### src/rtl/axicb_wr_arbiter_switch.sv
// Write-path switch stage: routes one of REQ_NB AW channels to the master port via an external
// round-robin grant, and queues granted indices so W bursts follow AW order.
module axicb_wr_arbiter_switch #(
    parameter int REQ_NB     = 4,
    parameter int AWCH_W     = 64,
    parameter int WCH_W      = 40,
    parameter int OSTDREQ_NB = 4
) (
    input  logic                     aclk,
    input  logic                     srst,
    input  logic [REQ_NB-1:0]        i_awvalid,
    output logic [REQ_NB-1:0]        i_awready,
    input  logic [REQ_NB*AWCH_W-1:0] i_awch,
    input  logic [REQ_NB-1:0]        i_wvalid,
    output logic [REQ_NB-1:0]        i_wready,
    input  logic [REQ_NB-1:0]        i_wlast,
    input  logic [REQ_NB*WCH_W-1:0]  i_wch,
    output logic                     o_awvalid,
    input  logic                     o_awready,
    output logic [AWCH_W-1:0]        o_awch,
    output logic                     o_wvalid,
    input  logic                     o_wready,
    output logic                     o_wlast,
    output logic [WCH_W-1:0]         o_wch,
    output logic                     rr_en,
    output logic [REQ_NB-1:0]        rr_req,
    input  logic [REQ_NB-1:0]        rr_grant
);

    localparam int PTR_W = $clog2(OSTDREQ_NB);
    localparam int CNT_W = PTR_W + 1;
    localparam logic [CNT_W-1:0] FULL_CNT = CNT_W'(OSTDREQ_NB);

    typedef enum logic {
        IDLE,
        BUSY
    } state_t;

    state_t             state_q, state_d;
    logic [REQ_NB-1:0]  awsel_q, awsel_d;
    logic [REQ_NB-1:0]  fifo_q [OSTDREQ_NB];
    logic [PTR_W-1:0]   wr_ptr_q, rd_ptr_q;
    logic [CNT_W-1:0]   count_q;
    logic               push, pop;
    logic               fifo_full, fifo_empty;
    logic [REQ_NB-1:0]  head;

    assign fifo_full  = (count_q == FULL_CNT);
    assign fifo_empty = (count_q == '0);
    assign head       = fifo_q[rd_ptr_q];

    // AW arbitration and routing
    always_comb begin
        // NOTE: every output of this block gets a default first so no path can infer a latch.
        state_d   = state_q;
        awsel_d   = awsel_q;
        rr_en     = 1'b0;
        rr_req    = '0;
        o_awvalid = 1'b0;
        i_awready = '0;
        push      = 1'b0;
        o_awch    = '0;
        for (int k = 0; k < REQ_NB; k++) begin
            o_awch = o_awch | (i_awch[k*AWCH_W +: AWCH_W] & {AWCH_W{awsel_q[k]}});
        end
        case (state_q)
            IDLE: begin
                rr_en  = 1'b1;
                rr_req = fifo_full ? '0 : i_awvalid;
                if (|rr_grant) begin
                    awsel_d = rr_grant;
                    state_d = BUSY;
                end
            end
            BUSY: begin
                o_awvalid = |(i_awvalid & awsel_q);
                i_awready = awsel_q & {REQ_NB{o_awready}};
                if (o_awvalid && o_awready) begin
                    push    = 1'b1;
                    state_d = IDLE;
                end
            end
            default: state_d = IDLE;
        endcase
    end

    always_ff @(posedge aclk) begin
        // NOTE: state registers use non-blocking assignments so every flop samples pre-edge values.
        if (srst) begin
            state_q <= IDLE;
            awsel_q <= '0;
        end else begin
            state_q <= state_d;
            awsel_q <= awsel_d;
        end
    end

    // Write-order FIFO control: push only ever happens with a free slot reserved at grant time
    always_ff @(posedge aclk) begin
        if (srst) begin
            wr_ptr_q <= '0;
            rd_ptr_q <= '0;
            count_q  <= '0;
        end else begin
            if (push) wr_ptr_q <= wr_ptr_q + PTR_W'(1);
            if (pop)  rd_ptr_q <= rd_ptr_q + PTR_W'(1);
            count_q <= count_q + CNT_W'(push) - CNT_W'(pop);
        end
    end

    // NOTE: FIFO storage is left unreset; the count gates every read, so stale entries are never used.
    always_ff @(posedge aclk) begin
        if (push) fifo_q[wr_ptr_q] <= awsel_q;
    end

    // W routing steered by the oldest outstanding AW
    always_comb begin
        o_wvalid = 1'b0;
        o_wlast  = 1'b0;
        o_wch    = '0;
        i_wready = '0;
        if (!fifo_empty) begin
            for (int k = 0; k < REQ_NB; k++) begin
                o_wch   = o_wch | (i_wch[k*WCH_W +: WCH_W] & {WCH_W{head[k]}});
                o_wlast = o_wlast | (i_wlast[k] & head[k]);
            end
            o_wvalid = |(i_wvalid & head);
            i_wready = head & {REQ_NB{o_wready}};
        end
    end

    assign pop = o_wvalid & o_wready & o_wlast;

endmodule
### config.mk
export PLATFORM = ihp-sg13g2
export DESIGN_NAME = axicb_wr_arbiter_switch
export DESIGN_NICKNAME = d
export VERILOG_FILES = /design/src/rtl/axicb_wr_arbiter_switch.sv
export SDC_FILE = /design/constraint.sdc
export NUM_CORES = 1
export LEC_CHECK = 0
export ABC_AREA = 0
export BUFFER_PORTS_ARGS = -buffer_cell sg13g2_buf_2
export CORE_AREA = 20 20 173 176
export CTS_CLUSTER_SIZE = 5
export DETAILED_ROUTE_END_ITERATION = 16
export DIE_AREA = 0 0 193 196
export GPL_TIMING_DRIVEN = 1
export PLACE_DENSITY = 0.78
export RECOVER_POWER = 50
export REMOVE_ABC_BUFFERS = 1
export SYNTH_ARGS = -nofsm -noshare
export SYNTH_HDL_FRONTEND = slang
export SYNTH_SLANG_ARGS = --single-unit
### constraint.sdc
create_clock -name aclk -period 2.5 [get_ports aclk]
set_clock_uncertainty 0.05 [all_clocks]
set_input_delay 0.25 -clock aclk [delete_from_list [all_inputs] [get_ports aclk]]
set_output_delay 0.25 -clock aclk [all_outputs]
set_load 0.1 [all_outputs]
## After elaboration in Yosys (flattened, before gate mapping)

Memories as Yosys holds them, arrays and structs flattened. A register that Yosys moved wholly into a read port is not among the register bits.
Cells that the tools add are included.
Widths: inputs -> output; s select.

| cells by class | value |
|---|---|
| reductions and logical operators | 6 |
| mux-type cells | 18 |
| equality and inequality tests | 1 |
| bitwise gates (word level) | 28 |
| add/subtract/negate cells | 4 |

Operators by type and width:

| kind | count |
|---|---|
| $and 64x64->64 | 4 |
| $or 64x64->64 | 3 |
| $and 40x40->40 | 4 |
| $or 40x40->40 | 3 |
| $mux 40 | 1 |
| $and 4x4->4 | 4 |
| $mux 4 | 4 |
| $reduce_or 4->1 | 3 |
| $mux 1 | 10 |
| $and 1x1->1 | 6 |
| $add 2x1->2 const B | 2 |
| $mux 2 | 2 |
| $add 3x1->3 | 1 |
| $eq 3x3->1 const B | 1 |
| $logic_not 3->1 | 1 |
| $or 1x1->1 | 3 |
| $sub 3x1->3 | 1 |
| $pmux 1 s2 | 1 |
| $reduce_and 2->1 | 1 |
| $logic_and 1x1->1 | 1 |
| $not 1->1 | 1 |

| word-level totals | value |
|---|---|
| word-level logic and storage cells | 63 |
| memory bits (writable) | 16 |
| memories kept | 1 |
| bits in registers | 12 |
| output and inout port bits | 120 |
| input bits | 436 |

Memories:

| name | depth | width | read ports | clocked after memory_dff | wr ports | line | text |
|---|---|---|---|---|---|---|---|
| fifo_q | 4 | 4 | 1 | 1 | 1 | 41 | `logic [REQ_NB-1:0] fifo_q [OSTDREQ_NB];` |

## Logic depth before layout (Yosys ltp)

Gate-level depths: netlist (run 1).

| depth | value |
|---|---|
| word-level depth | 8 |
| mapped depth | 8 |
| gate-level depth less buffers | 5 |

## Worst setup path before layout (run 1)

No wires, ideal clock.

| timing path | value |
|---|---|
| kind | register -> output |
| start | register (tool-made name) |
| end | output o_wch[0] |
| path slack | 779 ps |
| required time | 2200 ps |
| cell stages (with the launch flop) | 7 |
| path buffers | 3 |
| arrival time | 1421 ps |
| path through | dfrbpq_1 -> buf_8 -> mux4_1 -> buf_4 -> buf_1 -> a22oi_1 -> a21oi_1 |

RTL lines:

| item | line | text |
|---|---|---|
| end: declaration | 24 | `output logic [WCH_W-1:0] o_wch,` |

==> flow_summary.ini, run 1 <==
[run_status]
status = completed

[critical_path]
crit_chain = mux4_1 -> buf_1 -> buf_1 -> buf_1 -> a22oi_1 -> a21oi_1 -> buf_2
crit_path_max_fanout = 8
path_buf_inv = 4
crit_top_cell = buf_1
cp_top_family = buffers and inverters
worstPathRequired_ns = 2.20
cp.arrival_ns = 1.78
slowest_delay_ns = 0.30
end_kind = primary output
crit_slowest_cell = mux4_1
crit_type = reg2out
critPathLaunchType = register

[sta]
fin_ws_ns = 0.418
setup-violations-final = 0
tns_ns = 0
worst_slew_pin_slew_ns = 0.540
period_minus_slack_ns = 2.08
finalCritPeriodShare = 0.833
maxSlewHeadroom = 0.785
whs_ns = 0.216
drv_slew = 0
max_freq_mhz = 480
drv_fanout = 0
rsz0062_at_grt = no
finalHoldViolCount = 0

[global_routing]
grt-ovfl-total = 0
grt_pass1_wl_um = 53500
grt_max_degree = 9
grt_util_metal4 = 0.0113
antenna_found_initial = 0
grt_pass1_vias = 6444
use_metal3 = 0.231
grt_usage = 0.131
top_usage_layer = Metal2
grt_util_metal2 = 0.282

[cts]
h-tree-depth = 3
clock-sinks = 30
clk_pin_slew_ns = 0.03
clkLatencyLatePin_ns = 0.17
cts.repair.resized = 0
cts_root_buf = buf_8
cts_buffers = 9
cts_buffer_depth = 2
cts_hold_buf = 0
cts_setup_buffers = 0
cts_tree = done

[synth]
syn-instance-count = 505
yosysWarnings = 1
ys_area_sq_um = 6290
synth_area_sq_um = 6300
ys_seq_elements = 30
syn_area_per_cell_sq_um = 12.5
yosysSeqAreaShare = 0.234
synth_cell_types = 25

[cells_and_area]
area_growth_pct = 85.7
final_nets = 1549
final_layout_size_suffix_gt1_frac = 0.459
n_antenna_cell = 0
fin_area_sq_um = 11700
fin_cells = 1113
postLayoutCoreUtil = 0.507

[floorplanning]
coreArea_sq_um = 23100
fp.dieW_um = 193
rows = 40
dieHeight_um = 196
initial_utilization = 0.273
ios = 556
taps = 0
die_area_sq_um = 37800

[place]
postPlaceCellArea_sq_um = 11600
place_ws_ns = 0.585
place.gp.congestion = 0.735
port_buffers = 555
place.detailed.hpwl_um = 35800
numPlacedInstances = 1102

[routing]
totalWireLength_um = 39600
postRouteAntennaNets = 0
via_per_inst = 5.89
vias = 6557
wl_per_cell_um = 35.6
drt_iter0_drc = 524
route.detailed.drc = 0
firstDrtPassIters = 5

[flow_run]
maxCapViolations = 0

[pwr]
p_total_mw = 2.50
leakage_nw = 781
ir_drop_mv = 13.5
powerDensity_nw_per_um2 = 214

[hold_path]
hold_path_class = in2reg
-- power breakdown --
part / switching (mW) / internal [mW] / total, mW
combinational: 0.977 / 0.424 / 1.40
sequential: 0.0152 / 0.685 / 0.700
clock: 0.136 / 0.266 / 0.402
total: 1.13 / 1.37 / 2.50
-- routing by layer --
metal,wire length (um),up-vias
Metal5,343,-
Metal4,2430,24
Metal3,19900,334
Metal2,16900,2996
Metal1,-,3203
-- path summary, 6_finish.rpt --
check	from	slack, ns	depth (start not counted)	to
max	register	0.42	7	o_wch[17]
min	srst	0.22	2	count_q[0]$_SDFF_PP0_
max reg2reg	register	0.58	6	count_q[1]$_SDFF_PP0_
min reg2reg	fifo_q[2][2]$_DFFE_PP_	0.27	1	fifo_q[2][2]$_DFFE_PP_
-- flip-flops by register name, indices dropped and copies added (netlist names), named ones only --
name and cells:
state_q 1, rd_ptr_q 2, fifo_q 16, count_q 3, awsel_q 4, wr_ptr_q 2
-- cell usage in the layout, fill, tap and decap left out, types with 5 or more instances in the layout --
| cell | synthesis | final |
|---|---|---|
| a21oi_1 | 49 | 49 |
| a22oi_1 | 218 | 218 |
| and2_1 | 9 | 9 |
| buf_1 | 55 | 133 |
| buf_2 | 6 | 502 |
| buf_8 | 2 | 9 |
| dfrbpq_1 | 30 | 30 |
| inv_1 | 3 | 5 |
| mux2_1 | 20 | 20 |
| nand2_1 | 68 | 68 |
| nor2_1 | 12 | 12 |
| nor2b_1 | 6 | 6 |
| tiehi | 1 | 30 |
-- Yosys cell counts, drive strengths merged --
master	n	area [sq um]
a22oi	218	2360
nand2	68	494
buf	67	559
a21oi	49	445
dfrbpq	30	1470
mux2	20	363
nor2	12	87.1
and2	9	81.6
nor2b	6	54.4
mux4	4	152
nand2b	4	36.3
inv	3	16.3
nand3	3	27.2
or2	3	27.2
xnor2	2	29.0
a21o	1	12.7
a221oi	1	14.5
nand3b	1	12.7
nor3	1	9.07
nor4	1	10.9
tiehi	1	7.26
xor2	1	14.5
-- final cells by class --
type	count	area, sq um
Fill cell	1457	11400
Clock buffer	9	212
Clock inverter	2	10.9
Timing Repair Buffer	635	5520
Multi-Input combinational cell	404	4240
Tie cell	30	218
Sequential cell	30	1470
Inverter	3	16.3
-- logic make-up after synthesis --
kind of cell | Yosys count | share of synthesized area
AO/OA/AOI/OAI | 269 | 0.451
XOR/XNOR | 3 | 0.00693
buffers and inverters | 70 | 0.0915
flip-flops | 30 | 0.234
multiplexers | 24 | 0.0820
other | 1 | 0.00115
AND/OR/NAND/NOR | 108 | 0.134
Power figures use the tool's default switching activity.
==> inputs of run 2 (changes only) <==
- CORE_AREA: 20 20 173 176 -> 20 20 170 173
- DIE_AREA: 0 0 193 196 -> 0 0 190 193
- PLACE_DENSITY: 0.78 -> 0.8
- clock period: 2.5 -> 2.06 ns (I/O delays scaled with it)
==> flow_summary.ini, run 2 (synthesis gave the netlist of run 1 again) <==
[critical_path]
crit_path_max_fanout = 8
crit_chain = mux4_1 -> buf_2 -> buf_1 -> buf_1 -> a22oi_1 -> a21oi_1 -> buf_2
ff2ff_setup_slack_ns = 0.38
worstPathRequired_ns = 1.80
rr_endpoint = count_q[2]$_SDFF_PP0_
crit_type = reg2out
end_kind = primary output
crit_slowest_cell = dfrbpq_1
cp.arrival_ns = 1.60
critPathLaunchType = register
slowest_delay_ns = 0.28
reg2reg_depth = 7

[cts]
cts.repair.resized = 0
clk_pin_slew_ns = 0.02
cts_buffer_depth = 2
cts_root_buf = buf_8
cts_buffers = 9
clock-sinks = 30
clkLatencyLatePin_ns = 0.17
h-tree-depth = 3
cts_hold_buf = 0
cts_setup_buffers = 0
cts_tree = done

[cells_and_area]
postLayoutCoreUtil = 0.531
n_antenna_cell = 0
layout_commonest_cell = buf_2
final_nets = 1552
reg.largest.list = fifo_q (16), awsel_q (4), count_q (3)
mostFrequentLayoutCells = buf_2 (512), a22oi_1 (218), buf_1 (126), nand2_1 (68), a21oi_1 (49)
fin_area_sq_um = 11700
regMostFlops = fifo_q
fin_cells = 1116
area_growth_pct = 86.3
final_layout_size_suffix_gt1_frac = 0.467
largest_reg_flops = 16

[flow_run]
maxCapViolations = 0

[sta]
worst_slew_pin_slew_ns = 0.489
max_freq_mhz = 540
drv_fanout = 0
finalHoldViolCount = 0
rsz0062_at_grt = no
maxSlewHeadroom = 0.805
fin_ws_ns = 0.209
finalCritPeriodShare = 0.899
period_minus_slack_ns = 1.85
setup-violations-final = 0
drv_slew = 0

[run_status]
status = completed

[routing]
via_per_inst = 6.06
totalWireLength_um = 39900
route.detailed.drc = 0
wl_per_cell_um = 35.8
postRouteAntennaNets = 0
vias = 6764
drt_iter0_drc = 515
firstDrtPassIters = 5

[pwr]
p_switching_mw = 1.38
swShare = 0.451
ir_drop_mv = 11.9
intPower_mw = 1.68
pwr-share-clk = 0.159
combPwrFrac = 0.562
powerDensity_nw_per_um2 = 260
p_seq_frac = 0.279
leakage_nw = 720

[hold_path]
min_to = rd_ptr_q[0]$_SDFFE_PP0P_
hold_path_class = in2reg
min_from = srst
worstHoldPathCells = 2

[place]
postPlaceCellArea_sq_um = 11600
place_ws_ns = 0.392
numPlacedInstances = 1105
place.gp.congestion = 0.747
place.detailed.hpwl_um = 36300
port_buffers = 555

[global_routing]
grt_pass1_wl_um = 53900
grt_pass1_vias = 6469
grt_max_degree = 9
grt_usage = 0.138
grt-ovfl-total = 0
antenna_found_initial = 0

[floorplanning]
dieHeight_um = 193
rows = 39
taps = 0
coreArea_sq_um = 22100
ios = 556
die_area_sq_um = 36700
fp.dieW_um = 190
initial_utilization = 0.285
[run 2: cell count changes in the layout (fill, tap and decap cells not counted), sizes merged]
cell / previous run / this run
buf: 644 / 647
[run 2: routing by layer]
layer / wire [um] / global-route usage
Metal2: 18000 / 0.320
Metal3: 19000 / 0.230
Metal4: 2450 / 0.00720
Metal5: 426 / 0.00504
[run 2: worst max path at each step]
stage                                     start               endpoint  cells past startpoint
after detailed placement               register              o_wch[27]                      7
final                                  register              o_wch[26]                      7
after global placement                 register  count_q[1]$_SDFF_PP0_                      7
after CTS                              register              o_wch[26]                      7
after global routing                   register              o_wch[26]                      7
after floorplan           count_q[0]$_SDFF_PP0_               o_wch[0]                      2
[run 2: cell type report]
type | count | area (sq um)
clock buffers | 9 | 212
clock inverters | 2 | 10.9
fillers | 1368 | 10300
inverters | 3 | 16.3
multi-input cells | 404 | 4240
flip-flops and latches | 30 | 1470
tie cells | 30 | 218
repair buffers | 638 | 5560
[run 2: per-stage QoR]
| step | setup TNS, ns | power, mW | hold slack, ns |
|---|---|---|---|
| final | 0 | 3.06 | 0.176 |
| after global routing | 0 | 3.17 | 0.185 |
| after CTS | 0 | 3.06 | 0.175 |
| after detailed placement | 0 | 2.57 | 0.265 |
| after global placement | 0 | 2.55 | 0.264 |
| after floorplan | -20.47 | 1.95 | 0.209 |
[run 2: worst max-delay path: cells and delay by family, from the launching register on]
kind                   cells  cell delay (ns)
AO/OA/AOI/OAI              2             0.19
buffers and inverters      4             0.73
multiplexers               1             0.24
flip-flops                 1             0.28
[run 2: power by group through the flow]
stage | Sequential [mW] | Clock (mW) | Combinational, mW
detailed placement | 0.858 | 0 | 1.71
floorplan | 0.882 | 0 | 1.07
global placement | 0.857 | 0 | 1.70
global route | 0.854 | 0.521 | 1.80
CTS | 0.852 | 0.496 | 1.72
finish | 0.851 | 0.487 | 1.72
==> inputs of run 3 (changes only) <==
- CORE_AREA: 20 20 170 173 -> 22 22 168 171
- PLACE_DENSITY: 0.8 -> 0.84
==> flow_summary.ini, run 3 (synthesis gave the netlist of run 1 again) <==
[global_routing]
antenna_found_initial = 0
grt_pass1_wl_um = 54000
grt_pass1_vias = 6349
grt_usage = 0.138
grt-ovfl-total = 0
grt_max_degree = 9

[cts]
cts_buffer_depth = 2
clock-sinks = 30
cts.repair.resized = 0
cts_root_buf = buf_8
cts_hold_buf = 0
cts_buffers = 9
clk_pin_slew_ns = 0.02
h-tree-depth = 3
cts_tree = done
cts_setup_buffers = 0
clkLatencyLatePin_ns = 0.16

[hold_path]
hold_path_class = in2reg
worstHoldPathCells = 2

[floorplanning]
die_area_sq_um = 36700
initial_utilization = 0.293
taps = 0
rows = 39
coreArea_sq_um = 21500
fp.dieW_um = 190
ios = 556
dieHeight_um = 193

[sta]
worst_slew_pin_slew_ns = 0.482
drv_fanout = 0
rsz0062_at_grt = no
drv_slew = 0
finalHoldViolCount = 0
finalCritPeriodShare = 0.919
tns_ns = 0
max_freq_mhz = 528
maxSlewHeadroom = 0.808
period_minus_slack_ns = 1.89
setup-violations-final = 0
fin_ws_ns = 0.167

[flow_run]
maxCapViolations = 0

[place]
place.gp.congestion = 0.735
place.detailed.hpwl_um = 36200
place_ws_ns = 0.337
port_buffers = 555

[pwr]
leakage_nw = 687
powerDensity_nw_per_um2 = 260
ir_drop_mv = 6.47

[cells_and_area]
final_layout_size_suffix_gt1_frac = 0.458
area_growth_pct = 86.2
largest_reg_flops = 16
reg.largest.list = fifo_q (16), awsel_q (4), count_q (3)
layout_commonest_cell = buf_2
regMostFlops = fifo_q
final_nets = 1553
mostFrequentLayoutCells = buf_2 (503), a22oi_1 (218), buf_1 (136), nand2_1 (68), a21oi_1 (49)
n_antenna_cell = 0

[run_status]
status = completed

[critical_path]
end_kind = primary output
crit_type = reg2out
worstPathRequired_ns = 1.80
rr_endpoint = count_q[2]$_SDFF_PP0_
ff2ff_setup_slack_ns = 0.35
critPathLaunchType = register
crit_path_max_fanout = 8
cp.arrival_ns = 1.64
cp-endpoint = o_wch[32]
reg2reg_depth = 6

[routing]
firstDrtPassIters = 4
drt_iter0_drc = 538
route.detailed.drc = 0
via_per_inst = 6.01
totalWireLength_um = 40200
wl_per_cell_um = 35.9
postRouteAntennaNets = 0
vias = 6708
==> run 3: cell count changes in the layout (fill, tap and decap cells not counted), sizes merged <==
cell  before  now
buf      647  648
==> run 3: worst min path at each step <==
stage	to	slack (ns)	from
6_report	wr_ptr_q[0]$_SDFFE_PP0P_	0.18	srst
5_1_grt	awsel_q[2]$_SDFFE_PP0P_	0.18	srst
4_1_cts	wr_ptr_q[0]$_SDFFE_PP0P_	0.17	srst
3_5_place_dp	fifo_q[3][3]$_DFFE_PP_	0.26	fifo_q[3][3]$_DFFE_PP_
3_3_place_gp	fifo_q[0][3]$_DFFE_PP_	0.26	fifo_q[0][3]$_DFFE_PP_
2_1_floorplan	wr_ptr_q[0]$_SDFFE_PP0P_	0.21	srst
==> run 3: layout make-up <==
class | instances | area [sq um]
fill | 1303 | 9790
timing repair buffer | 639 | 5550
multi-input combinational | 404 | 4240
sequential | 30 | 1470
tie | 30 | 218
clock buffer | 9 | 212
inverter | 3 | 16.3
clock inverter | 2 | 10.9
==> run 3: per-layer routing <==
metal	global-route usage	share of wire	vias to the layer above	routed length [um]
Metal1	-	-	3209	-
Metal2	0.320	0.42	3125	17000
Metal3	0.229	0.49	358	19500
Metal4	0.0103	0.080	16	3230
Metal5	0.00459	0.0086	-	347
==> run 3: worst max-delay path: stages (launching register included) <==
cell,delay (ns)
dfrbpq_1,0.28
mux4_1,0.33
buf_1,0.21
buf_1,0.19
a22oi_1,0.10
a21oi_1,0.11
buf_2,0.25
==> run 3: metrics by stage <==
step | utilization | instances | hold WS [ns] | power (mW) | instance area, sq um
5_1_grt | 0.545 | 1117 | 0.177 | 3.16 | 11700
3_3_place_gp | 0.539 | 1106 | 0.259 | 2.55 | 11600
3_5_place_dp | 0.539 | 1106 | 0.264 | 2.57 | 11600
4_1_cts | 0.549 | 1117 | 0.174 | 3.06 | 11800
6_report | 0.545 | 1117 | 0.177 | 3.05 | 11700
2_1_floorplan | - | 467 | 0.209 | 1.95 | 5950
==> run 3: power by group <==
| part | total (mW) | internal (mW) | switching (mW) |
|---|---|---|---|
| logic | 1.71 | 0.516 | 1.20 |
| registers | 0.850 | 0.831 | 0.0190 |
| clock network | 0.484 | 0.322 | 0.161 |
| total | 3.05 | 1.67 | 1.38 |
